**src/rtl/aes_feed_pkg.sv**
```systemverilog
// Shared types and default constants for the AES-128 encryptor feeder.
package aes_feed_pkg;

    localparam int AES_BLOCK_LEN  = 128;
    localparam int AES_PIPE_DEPTH = 11;
    localparam int AES_KEY_WAIT   = 12;

    typedef enum logic [1:0] {
        IDLE,
        KEYGEN,
        RUN,
        DRAIN
    } feed_state_t;

    function automatic int max_int(input int a, input int b);
        return (a > b) ? a : b;
    endfunction

endpackage

```
**src/rtl/aes_feed_fifo.sv**
```systemverilog
// Synchronous FIFO for plaintext blocks: first-word-fall-through head, occupancy level.
module aes_feed_fifo #(
    parameter int WIDTH = 128,
    parameter int DEPTH = 4
) (
    input  logic                         clk,
    input  logic                         rst,
    input  logic                         push,
    input  logic [WIDTH-1:0]             push_data,
    input  logic                         pop,
    output logic [WIDTH-1:0]             pop_data,
    output logic                         full,
    output logic                         empty,
    output logic [$clog2(DEPTH+1)-1:0]   level
);

    localparam int AW = $clog2(DEPTH);
    localparam int LW = $clog2(DEPTH + 1);

    logic [WIDTH-1:0] mem [DEPTH];
    logic [AW-1:0]    wr_ptr;
    logic [AW-1:0]    rd_ptr;
    logic             do_push;
    logic             do_pop;

    assign do_push  = push && !full;
    assign do_pop   = pop && !empty;
    assign full     = (level == LW'(DEPTH));
    assign empty    = (level == '0);
    assign pop_data = mem[rd_ptr];

    // DEPTH is a power of two, so pointer overflow is the modulo wrap.
    always_ff @(posedge clk) begin
        if (rst) begin
            wr_ptr <= '0;
            rd_ptr <= '0;
            level  <= '0;
        end else begin
            if (do_push) begin
                wr_ptr <= wr_ptr + AW'(1);
            end
            if (do_pop) begin
                rd_ptr <= rd_ptr + AW'(1);
            end
            case ({do_push, do_pop})
                2'b10:   level <= level + LW'(1);
                2'b01:   level <= level - LW'(1);
                default: level <= level;
            endcase
        end
    end

    always_ff @(posedge clk) begin
        if (do_push) begin
            mem[wr_ptr] <= push_data;
        end
    end

endmodule

```
**src/rtl/aes_enc_feeder.sv**
```systemverilog
// Feeds buffered plaintext blocks into the pipelined AES-128 encryptor and sequences key changes.
// Optional statistics counters (blk_count, stall_count) are enabled with `define AES_FEED_STATS_EN.
module aes_enc_feeder
    import aes_feed_pkg::*;
#(
    parameter int BLOCK_LENGTH    = AES_BLOCK_LEN,
    parameter int DEPTH           = 4,
    parameter int PIPE_DEPTH      = AES_PIPE_DEPTH,
    parameter int KEY_WAIT_CYCLES = AES_KEY_WAIT
) (
    input  logic                         clk,
    input  logic                         rst,
    input  logic [BLOCK_LENGTH-1:0]      s_data,
    input  logic                         s_valid,
    output logic                         s_ready,
    input  logic [BLOCK_LENGTH-1:0]      key_in,
    input  logic                         key_load,
    output logic                         key_busy,
    output logic [BLOCK_LENGTH-1:0]      aes_in,
    output logic [BLOCK_LENGTH-1:0]      aes_key,
    output logic                         aes_enable,
    output logic                         aes_fsm_en,
`ifdef AES_FEED_STATS_EN
    output logic [31:0]                  blk_count,
    output logic [31:0]                  stall_count,
`endif
    output logic [$clog2(DEPTH+1)-1:0]   fifo_level
);

    localparam int CNT_W = $clog2(max_int(PIPE_DEPTH, KEY_WAIT_CYCLES) + 1);
    localparam logic [CNT_W-1:0] WAIT_LAST  = CNT_W'(KEY_WAIT_CYCLES - 1);
    localparam logic [CNT_W-1:0] DRAIN_LAST = CNT_W'(PIPE_DEPTH - 1);

    feed_state_t              state;
    feed_state_t              state_d;
    logic [CNT_W-1:0]         cnt;
    logic [CNT_W-1:0]         cnt_d;
    logic [BLOCK_LENGTH-1:0]  pend_key;
    logic [BLOCK_LENGTH-1:0]  pend_key_d;
    logic                     pend_flag;
    logic                     pend_flag_d;
    logic [BLOCK_LENGTH-1:0]  aes_key_d;
    logic [BLOCK_LENGTH-1:0]  aes_in_d;
    logic                     aes_en_d;
    logic                     fsm_en_d;
    logic                     enter_keygen;

    logic                     fifo_push;
    logic                     fifo_pop;
    logic                     fifo_full;
    logic                     fifo_empty;
    logic [BLOCK_LENGTH-1:0]  fifo_head;

    assign s_ready   = !fifo_full;
    assign fifo_push = s_valid && s_ready;
    assign key_busy  = (state != RUN);

    aes_feed_fifo #(
        .WIDTH (BLOCK_LENGTH),
        .DEPTH (DEPTH)
    ) u_fifo (
        .clk       (clk),
        .rst       (rst),
        .push      (fifo_push),
        .push_data (s_data),
        .pop       (fifo_pop),
        .pop_data  (fifo_head),
        .full      (fifo_full),
        .empty     (fifo_empty),
        .level     (fifo_level)
    );

    always_ff @(posedge clk) begin
        if (rst) begin
            state <= IDLE;
        end else begin
            state <= state_d;
        end
    end

    // The newest key always wins: pend_key_d already folds in a same-cycle key_load,
    // so KEYGEN entry can take it directly without a one-cycle lag.
    always_comb begin
        state_d      = state;
        cnt_d        = cnt;
        pend_key_d   = key_load ? key_in : pend_key;
        pend_flag_d  = pend_flag;
        aes_key_d    = aes_key;
        aes_in_d     = '0;
        aes_en_d     = 1'b0;
        fsm_en_d     = 1'b0;
        fifo_pop     = 1'b0;
        enter_keygen = 1'b0;

        case (state)
            IDLE: begin
                if (key_load) begin
                    enter_keygen = 1'b1;
                end
            end
            KEYGEN: begin
                cnt_d = cnt + CNT_W'(1);
                if (key_load) begin
                    pend_flag_d = 1'b1;
                end
                if (cnt == WAIT_LAST) begin
                    if (pend_flag || key_load) begin
                        enter_keygen = 1'b1;
                    end else begin
                        state_d = RUN;
                    end
                end
            end
            RUN: begin
                if (key_load) begin
                    state_d = DRAIN;
                    cnt_d   = '0;
                end else if (!fifo_empty) begin
                    fifo_pop = 1'b1;
                    aes_in_d = fifo_head;
                    aes_en_d = 1'b1;
                end
            end
            DRAIN: begin
                cnt_d = cnt + CNT_W'(1);
                if (key_load) begin
                    pend_flag_d = 1'b1;
                end
                if (cnt == DRAIN_LAST) begin
                    enter_keygen = 1'b1;
                end
            end
            default: begin
                state_d = IDLE;
            end
        endcase

        if (enter_keygen) begin
            state_d     = KEYGEN;
            cnt_d       = '0;
            aes_key_d   = pend_key_d;
            pend_flag_d = 1'b0;
            fsm_en_d    = 1'b1;
        end
    end

    always_ff @(posedge clk) begin
        if (rst) begin
            cnt        <= '0;
            pend_key   <= '0;
            pend_flag  <= 1'b0;
            aes_key    <= '0;
            aes_in     <= '0;
            aes_enable <= 1'b0;
            aes_fsm_en <= 1'b0;
        end else begin
            cnt        <= cnt_d;
            pend_key   <= pend_key_d;
            pend_flag  <= pend_flag_d;
            aes_key    <= aes_key_d;
            aes_in     <= aes_in_d;
            aes_enable <= aes_en_d;
            aes_fsm_en <= fsm_en_d;
        end
    end

`ifdef AES_FEED_STATS_EN
    always_ff @(posedge clk) begin
        if (rst) begin
            blk_count   <= '0;
            stall_count <= '0;
        end else begin
            if (aes_enable) begin
                blk_count <= blk_count + 32'd1;
            end
            if (s_valid && !s_ready) begin
                stall_count <= stall_count + 32'd1;
            end
        end
    end
`endif

endmodule

```
**config.mk**
```make
export PLATFORM = ihp-sg13g2
export DESIGN_NAME = aes_enc_feeder
export DESIGN_NICKNAME = d
export VERILOG_FILES = /design/src/rtl/aes_feed_pkg.sv /design/src/rtl/aes_feed_fifo.sv /design/src/rtl/aes_enc_feeder.sv
export SDC_FILE = /design/constraint.sdc
export NUM_CORES = 1
export LEC_CHECK = 0
export ABC_AREA = 1
export ABC_CLOCK_PERIOD_IN_PS = 1200
export BUFFER_PORTS_ARGS = -buffer_cell sg13g2_buf_2
export CORE_MARGIN = 35
export CORE_UTILIZATION = 50
export DETAILED_ROUTE_END_ITERATION = 10
export GPL_TIMING_DRIVEN = 0
export HOLD_SLACK_MARGIN = 0.15
export PLACE_DENSITY = 0.82
export SYNTH_ARGS = -nofsm -noshare
export SYNTH_HDL_FRONTEND = slang
export SYNTH_SLANG_ARGS = --single-unit
```
**constraint.sdc**
```tcl
create_clock -name clk -period 1.2 [get_ports clk]
set_input_delay 0.06 -clock clk [delete_from_list [all_inputs] [get_ports clk]]
set_output_delay 0.06 -clock clk [all_outputs]
set_load 0.02 [all_outputs]
```
==> impl_metrics.toml, run 1 <==
[sta]
rsz0062_at_grt = "yes"
fmax_mhz = 657
fin_setup_tns_ps = -120020
drv_fanout = 1
hold_ws_ps = 177
worst_pin_slew_ps = 352
period_share_pct = 127
finClkSkew_ps = 17.1
hold_violations = 0
slew_headroom_pct = 86.0
post-route-min-period_ps = 1520
finalSetupViolations = 805
slew_viol_final = 0
worst_slack_ps = -322

[logic_synthesis]
syn_inst = 3988
synth_cell_types = 27
netlist_area_sq_um = 75000
yosysMostFrequentCell = "dfrbpq_1"
synthMuxAreaShare_pct = 3.10
synth-compound-area-share_pct = 12.6
synth_comb_area_leader = "simple AND/OR/NAND/NOR gates"
ys_ff_latch = 912
synth_xor_area_share_pct = 0
yosysSeqAreaShare_pct = 59.6
avgSynthCellArea_sq_um = 18.8
yosysWarnings = 1
synth-main-ff-cell = "dfrbpq_1"
synth_top_cell_by_area = "dfrbpq_1"
synth_simple_gate_area_share_pct = 14.8
ys_top_cells_by_count = "912 x dfrbpq_1, 772 x o21ai_1, 689 x nand2_1"
synth_area_leaders = "dfrbpq_1 60%, o21ai_1 9.3%, nand2_1 6.7%"
synth_top_area_share_pct = 59.6

[worst_setup_path]
regToRegSetupSlack_ps = -320
worstSetupPathType = "flop to flop"
crit_required_ps = 1480
critical_path_arrival_ps = 1810
cp-end-kind = "flop"
r2r_cells = 14
r2r-end = "aes_key[100]"
crit_path_start_kind = "flop"
reg2reg_from = "cnt[3]"
critPathLaunch = "cnt[3]"
critPathMaxFanout = 8

[detailed_routing]
wl_metal3_mm = 98.0
drc = 0
vias = 41200
routed_wl_mm = 263
drtIter0Drc = 4292
wl_per_cell_um = 41.5
via_per_inst = 6.49
drtAntennaViolNets = 0
top_layer = "Metal5"
dr.pass1.iters = 5
wl_metal4_mm = 32.2
wl_metal2_mm = 132

[clock_tree]
clk_path_buf_depth = 4
clock_sinks = 912
insertion_delay_ps = 410
clkTransAtPathRegs_ps = 30
cts_buffers = 163
root_buffer = "buf_16"
tritoncts = "done"
htree_levels = 5

[global_routing]
grtUsageTotal_pct = 13.7
antenna_found_initial = 1
gr-total-overflow = 0
grt_max_degree = 17
grt_pass1_vias = 37600
grt_first_pass_wirelength_mm = 325

[power]
power_uw = 94400
p_leak_uw = 3.56
powerDensity_nw_per_um2 = 826
ir_worst_vdd_v = 0.0246

[cells_and_area]
syn2layout_area_growth_pct = 52.4
n_antenna_cell = 0
nets = 6588
drive_gt1_share_pct = 32.0

[placement]
port_buffers = 520
place.gp.congestion = 0.588
place_ws_ps = -1350
dp_hpwl_mm = 146

[outcome]
status = "complete, but fails checks"
violations = "fanout limit, setup timing"

[min_path]
holdPathStages = 6
hold_path_end = "aes_enable"
hold_class = "primary input to flop"
min-delay-start = "rst"

[die]
core-area_sq_um = 148000
fp.dieH_um = 457
die-area_sq_um = 209000
start_util_pct = 50.8
rows = 101
tap_cells = 0
fp.dieW_um = 457
ioPinCount = 523

[job]
cap_violations = 0
[routing by layer]
metal / global-route usage, % / vias up
Metal5: 0.0210 / -
Metal3: 19.3 / 3512
Metal2: 35.6 / 20100
Metal1: - / 17500
Metal4: 1.46 / 82
[worst max path at each step]
stage | cells past startpoint | slack [ps] | endpoint
after floorplan | 10 | 40 | u_fifo.mem[1][0]
after global placement | 6 | -210 | aes_in[3]
after detailed placement | 13 | -1350 | aes_in[72]
after CTS | 12 | -210 | aes_in[40]
after global routing | 12 | -390 | aes_key[64]
final | 14 | -320 | aes_key[100]
[area by class of cell]
| type | instances | area [sq um] |
|---|---|---|
| Sequential cell | 912 | 44700 |
| Clock buffer | 177 | 8030 |
| Tie cell | 912 | 6620 |
| Buffer | 247 | 5880 |
| Inverter | 273 | 1530 |
| Multi-Input combinational cell | 2518 | 24900 |
| Timing Repair Buffer | 1301 | 22600 |
| Fill cell | 4582 | 33400 |
[where the power goes]
part,total (uW),internal (uW),switching [uW]
Clock,32200,21500,10800
Sequential,50500,48300,2160
Combinational,11700,5660,6020
[through the flow]
stage | util [%] | area (sq um) | std cells
global route | 77.4 | 114000 | 6340
floorplan | - | 81600 | 4899
global placement | 58.4 | 86300 | 5419
detailed placement | 59.7 | 88200 | 5679
finish | 77.4 | 114000 | 6340
CTS | 73.8 | 109000 | 6283
[worst max-delay path, stage by stage (launching register included)]
cell and delay [ps]:
dfrbpq_1 180, inv_1 90, nor3_2 190, nand2_2 110, buf_2 100, nand2_2 50, nor2_2 50, buf_8 100
buf_16 80, buf_16 90, buf_8 90, buf_16 70, buf_16 80, nand2_2 40, nand2_2 80
[sequential cells by signal (all words and copies together) (netlist names)]
| name | cells |
|---|---|
| u_fifo.level | 3 |
| aes_enable | 1 |
| aes_key | 128 |
| aes_in | 128 |
| state | 2 |
| u_fifo.rd_ptr | 2 |
| cnt | 4 |
| pend_flag | 1 |
| u_fifo.mem | 512 |
| aes_fsm_en | 1 |
| u_fifo.wr_ptr | 2 |
| pend_key | 128 |
[kinds of logic (layout without fill, tap and decap cells)]
family / after synthesis / after routing
flops: 912 / 912
compound gates: 1040 / 1040
buf+inv: 557 / 1998
mux: 128 / 128
other cells: 1 / 912
simple gates: 1350 / 1350
[placed cells by master, fill, tap and decap left out, types with 4 or more instances in the layout]
| master | Yosys | final |
|---|---|---|
| a21oi_1 | 265 | 261 |
| a21oi_2 | 3 | 7 |
| buf_1 | 45 | 173 |
| buf_16 | 64 | 478 |
| buf_2 | 76 | 642 |
| buf_4 | 33 | 42 |
| buf_8 | 66 | 111 |
| dfrbpq_1 | 912 | 905 |
| dfrbpq_2 | 0 | 7 |
| dlygate4sd3_1 | 0 | 279 |
| inv_1 | 267 | 266 |
| mux2_1 | 128 | 128 |
| nand2_1 | 689 | 258 |
| nand2_2 | 102 | 533 |
| nand2b_1 | 210 | 200 |
| nand2b_2 | 50 | 60 |
| nand3_1 | 6 | 6 |
| nor2_1 | 255 | 144 |
| nor2_2 | 24 | 135 |
| nor3_1 | 7 | 6 |
| nor3_2 | 3 | 4 |
| o21ai_1 | 772 | 772 |
| tiehi | 1 | 912 |
[repair_timing]
item	in CTS	in global routing
pin swaps	179	148
hold endpoints to repair	783	5
endpoints found under the setup margin	779	803
hold buffers	277	2
setup buffers	161	121
resized for setup	1010	583
cloned	0	0
No activity file was read; power rests on OpenSTA's default activity.
==> inputs of run 2 (changes only) <==
ABC_CLOCK_PERIOD_IN_PS = 1510   (was 1200)
PLACE_DENSITY = 0.72   (was 0.82)
clock period = 1.51 ns   (was 1.2 ns; I/O delays follow)
==> impl_metrics.toml, run 2 (same netlist as run 1, synthesis figures left out) <==
[cells_and_area]
n_antenna_cell = 0
nets = 6417
fill_cells = 6518
syn2layout_area_growth_pct = 36.1
largest_reg_flops = 512
drive_gt1_share_pct = 20.8
final_common_cell = "tiehi"
layout_common_cells = "912 x tiehi, 911 x dfrbpq_1, 772 x o21ai_1"
top_register = "u_fifo.mem"

[global_routing]
grt_first_pass_wirelength_mm = 277
grtUsageTotal_pct = 11.6
grt_pass1_vias = 34600
grt_max_degree = 17
antenna_found_initial = 2
gr-total-overflow = 0

[placement]
port_buffers = 520
place_ws_ps = -900
dp_hpwl_mm = 145
place.gp.congestion = 0.577

[sta]
worst_slack_ps = 63.3
fin_setup_tns_ps = 0
fmax_mhz = 691
drv_fanout = 1
finalSetupViolations = 0
period_share_pct = 95.8
slew_headroom_pct = 87.4
finClkSkew_ps = 10.2
slew_viol_final = 0
worst_pin_slew_ps = 315
hold_ws_ps = 227
hold_violations = 0
post-route-min-period_ps = 1450

[power]
p_leak_uw = 3.75
powerDensity_nw_per_um2 = 700
ir_worst_vdd_v = 0.0285

[worst_setup_path]
crit_path_end = "aes_key[9]"
crit_path_start_kind = "flop"
crit_family = "buffers and inverters"
cp.depth = 12
reg2reg_from = "state[0]"
critPathMaxFanout = 8
crit_path_top_delay_cell = "dlygate4sd3_1"
r2r-end = "aes_key[9]"
critPathLaunch = "state[0]"
cp.buffers_inverters = 5
crit_required_ps = 1800
cp_slowest_stage_delay_ps = 380
worstSetupPathType = "flop to flop"
crit_chain = "buf_8 > buf_8 > nand2_1 > nor2_1 > a21oi_2 > nand2_2 > nor2_2 > buf_4 > buf_4 > nand2_1 > dlygate4sd3_1 > nand2_1"
r2r_cells = 12
regToRegSetupSlack_ps = 60
critical_path_arrival_ps = 1730
crit_top_cell = "nand2_1"
cp-end-kind = "flop"

[die]
fp.dieW_um = 457
core-area_sq_um = 148000
tap_cells = 0
ioPinCount = 523
fp.dieH_um = 457
die-area_sq_um = 209000
rows = 101
start_util_pct = 50.8

[detailed_routing]
via_per_inst = 5.44
wl_per_cell_um = 31.4
wl_metal3_mm = 84.0
drtIter0Drc = 2002
wl_metal4_mm = 8.29
drtAntennaViolNets = 0
dr.pass1.iters = 5
drc = 0
vias = 33600
wl_metal2_mm = 101
routed_wl_mm = 194

[min_path]
hold_class = "primary input to flop"

[clock_tree]
tritoncts = "done"
htree_levels = 5
insertion_delay_ps = 410
cts_buffers = 163
clkTransAtPathRegs_ps = 20
root_buffer = "buf_16"
clock_sinks = 912
clk_path_buf_depth = 4

[outcome]
violations = "fanout limit"
status = "complete, but fails checks"

[job]
cap_violations = 0
==> run 2: tightest hold or removal path: cells and delay by family <==
family | cells | cell delay (ps)
buf+inv | 2 | 440
simple gates | 1 | 40
compound gates | 1 | 40
==> run 2: timing repair <==
action | CTS | global route
setup buffers | 2 | 11
endpoints found under the setup margin | 543 | 520
hold buffers | 295 | 3
hold endpoints to repair | 789 | 7
gates resized for setup | 145 | 94
pin swaps | 3 | 9
==> run 2: final cells by class <==
type                            instances  area (sq um)  area share, %
Sequential cell                       912         44700           43.8
Timing Repair Buffer                 1093         12300           12.1
Inverter                              273          1510           1.48
Buffer                                284          5980           5.86
Multi-Input combinational cell       2518         22900           22.5
Tie cell                              912          6620           6.48
Clock buffer                          177          8030           7.86
==> run 2: power by group <==
group	total (uW)	internal, uW	switching, uW
clock	24900	17000	7850
sequential	39700	38400	1270
combinational	6890	3310	3580
==> run 2: worst min path at each step <==
stage,start,to,slack [ps],cells past startpoint
after floorplan,s_data[118],u_fifo.mem[3][118],170,2
after global placement,s_data[104],u_fifo.mem[3][104],250,3
after detailed placement,s_data[117],u_fifo.mem[3][117],250,3
after CTS,key_load,aes_enable,-140,4
after global routing,s_data[28],u_fifo.mem[3][28],160,4
final,s_data[118],u_fifo.mem[3][118],230,4
==> run 2: layer usage <==
layer / vias up / share of wire (%) / global-route usage, %
Metal4: 14 / 4.3 / 0.491
Metal3: 1020 / 43 / 18.3
Metal1: 17100 / - / -
Metal5: - / 0.062 / 0
Metal2: 15500 / 52 / 28.5
==> run 2: metrics by stage <==
stage | instance area (sq um) | std cells | util (%) | power [uW]
after floorplan | 81600 | 4899 | - | 43900
after global placement | 86300 | 5419 | 58.4 | 45400
after detailed placement | 88200 | 5681 | 59.7 | 45900
after CTS | 102000 | 6155 | 68.8 | 71300
after global routing | 102000 | 6169 | 69.1 | 73300
final | 102000 | 6169 | 69.1 | 71400
==> inputs of run 3 (changes only) <==
ABC_CLOCK_PERIOD_IN_PS = 1400   (was 1510)
clock period = 1.4 ns   (was 1.51 ns; I/O delays follow)
==> impl_metrics.toml, run 3 (same netlist as run 1, synthesis figures left out) <==
[sta]
rsz0062_at_grt = "yes"
drv_fanout = 1
fmax_mhz = 740
slew_viol_final = 0
slew_headroom_pct = 87.5
period_share_pct = 96.6
worst_pin_slew_ps = 313
post-route-min-period_ps = 1350
hold_violations = 0
finalSetupViolations = 0
finClkSkew_ps = 11.4

[worst_setup_path]
critPathMaxFanout = 8
crit_family = "buffers and inverters"
r2r-end = "aes_key[107]"
reg2reg_from = "cnt[0]"
crit_path_start_kind = "primary input"
crit_top_cell = "buf_2"
crit_required_ps = 1690
crit_path_top_delay_cell = "dlygate4sd3_1"
worstSetupPathType = "primary input to flop"
cp.buffers_inverters = 8
regToRegSetupSlack_ps = 60
crit_chain = "buf_8 > inv_2 > buf_8 > buf_2 > buf_2 > buf_2 > buf_1 > o21ai_1 > dlygate4sd3_1 > nand2b_1 > nand2_1"
r2r_cells = 11
cp-end-kind = "flop"
cp_slowest_stage_delay_ps = 430
critical_path_arrival_ps = 1640

[cells_and_area]
instances_no_fill = 6175
syn2layout_area_growth_pct = 36.8
final_util_pct = 69.5
drive_gt1_share_pct = 21.8
n_antenna_cell = 0
largest_reg_flops = 512
layout_common_cells = "912 x tiehi, 907 x dfrbpq_1, 772 x o21ai_1"
final_common_cell = "tiehi"
top_register = "u_fifo.mem"
nets = 6423

[power]
share_comb_of_total_power_pct = 9.7
ir_worst_vdd_v = 0.0278
seqPwrFrac_pct = 55.4
p_int_uw = 63400
switchingPower_uw = 13800
pwr-share-clk_pct = 34.9
p_leak_uw = 3.74
p_sw_share_pct = 17.8
powerDensity_nw_per_um2 = 752

[clock_tree]
htree_levels = 5
tritoncts = "done"
clkTransAtPathRegs_ps = 20
clock_sinks = 912
insertion_delay_ps = 410
cts_buffers = 163
clk_path_buf_depth = 4
root_buffer = "buf_16"

[outcome]
violations = "fanout limit"
status = "complete, but fails checks"

[global_routing]
antenna_found_initial = 2
grtUsageTotal_pct = 11.6
grt_first_pass_wirelength_mm = 279
grt_max_degree = 17
grt_pass1_vias = 34700
gr-total-overflow = 0

[min_path]
hold_class = "primary input to flop"
min-delay-start = "s_data[114]"
hold_path_end = "u_fifo.mem[3][114]"
holdPathStages = 4

[detailed_routing]
via_per_inst = 5.46
vias = 33700
drc = 0
drtIter0Drc = 1993
wl_per_cell_um = 31.6
dr.pass1.iters = 7
routed_wl_mm = 195
drtAntennaViolNets = 0

[die]
core-area_sq_um = 148000
fp.dieH_um = 457
rows = 101
start_util_pct = 50.8
fp.dieW_um = 457
ioPinCount = 523
tap_cells = 0
die-area_sq_um = 209000

[placement]
dp_hpwl_mm = 145
place_inst = 5681
place.gp.congestion = 0.577
port_buffers = 520

[job]
cap_violations = 0
-- run 3: cell count changes in the layout (fill, tap and decap cells not counted), moves of 4 or more --
| cell | delta |
|---|---|
| buf_4 | +8 |
| buf_16 | +7 |
| buf_2 | +28 |
| buf_1 | -37 |
| dfrbpq_1 | -4 |
| dlygate4sd3_1 | -4 |
| nor2_1 | -9 |
| dfrbpq_2 | +4 |
| nor2_2 | +9 |
| buf_8 | +5 |
-- run 3: what timing repair did --
item | 4_1_cts | 5_1_grt
gates resized for setup | 236 | 106
setup buffers | 12 | 16
endpoints found under the hold margin | 789 | 0
endpoints found under the setup margin | 642 | 634
cloned | 0 | 0
pin swaps | 8 | 19
hold buffers | 293 | 0
-- run 3: how the worst max path moves through the flow --
stage	start	to	slack, ps	cells past startpoint
finish	key_load	aes_key[21]	50	11
global placement	state[0]	aes_in[50]	-10	10
floorplan	u_fifo.level[0]	u_fifo.mem[1][0]	240	10
detailed placement	state[0]	aes_in[94]	-1010	13
CTS	u_fifo.rd_ptr[0]	aes_in[12]	0.02	8
global route	state[0]	u_fifo.level[0]	-20	9
-- run 3: layout make-up --
class / instances / area (sq um)
Buffer: 281 / 5920
Clock buffer: 177 / 8030
Fill cell: 6464 / 45100
Inverter: 273 / 1510
Multi-Input combinational cell: 2518 / 23000
Sequential cell: 912 / 44700
Tie cell: 912 / 6620
Timing Repair Buffer: 1102 / 12800
-- run 3: power by group through the flow --
stage / sequential [uW] / combinational [uW] / clock [uW]
finish: 42800 / 7480 / 26900
global route: 43000 / 8230 / 27900
CTS: 42700 / 7300 / 26900
detailed placement: 43000 / 6600 / 0
global placement: 42800 / 6170 / 0
floorplan: 42800 / 4580 / 0
-- run 3: stage by stage --
stage | hold WS (ps) | area, sq um | setup WS, ps | setup TNS, ps | total power (uW)
after CTS | 151 | 102000 | 0.0190 | 0 | 76900
after global routing | 152 | 103000 | -15.7 | -48.3 | 79200
after floorplan | 169 | 81600 | 238 | 0 | 47300
final | 223 | 103000 | 47.7 | 0 | 77200
after detailed placement | 244 | 88200 | -1010 | -399140 | 49600
after global placement | 243 | 86300 | -10.1 | -10.1 | 49000
-- run 3: worst min-delay path: stages --
cell	delay, ps
dlygate4sd3_1	360
buf_2	80
nand2_1	40
o21ai_1	40
-- run 3: routing by layer --
| metal | track usage, % | wire (um) | up-vias |
|---|---|---|---|
| Metal2 | 28.6 | 102000 | 15600 |
| Metal3 | 18.3 | 84400 | 1053 |
| Metal1 | - | - | 17100 |
| Metal4 | 0.480 | 8340 | 7 |
| Metal5 | 0 | 76 | - |
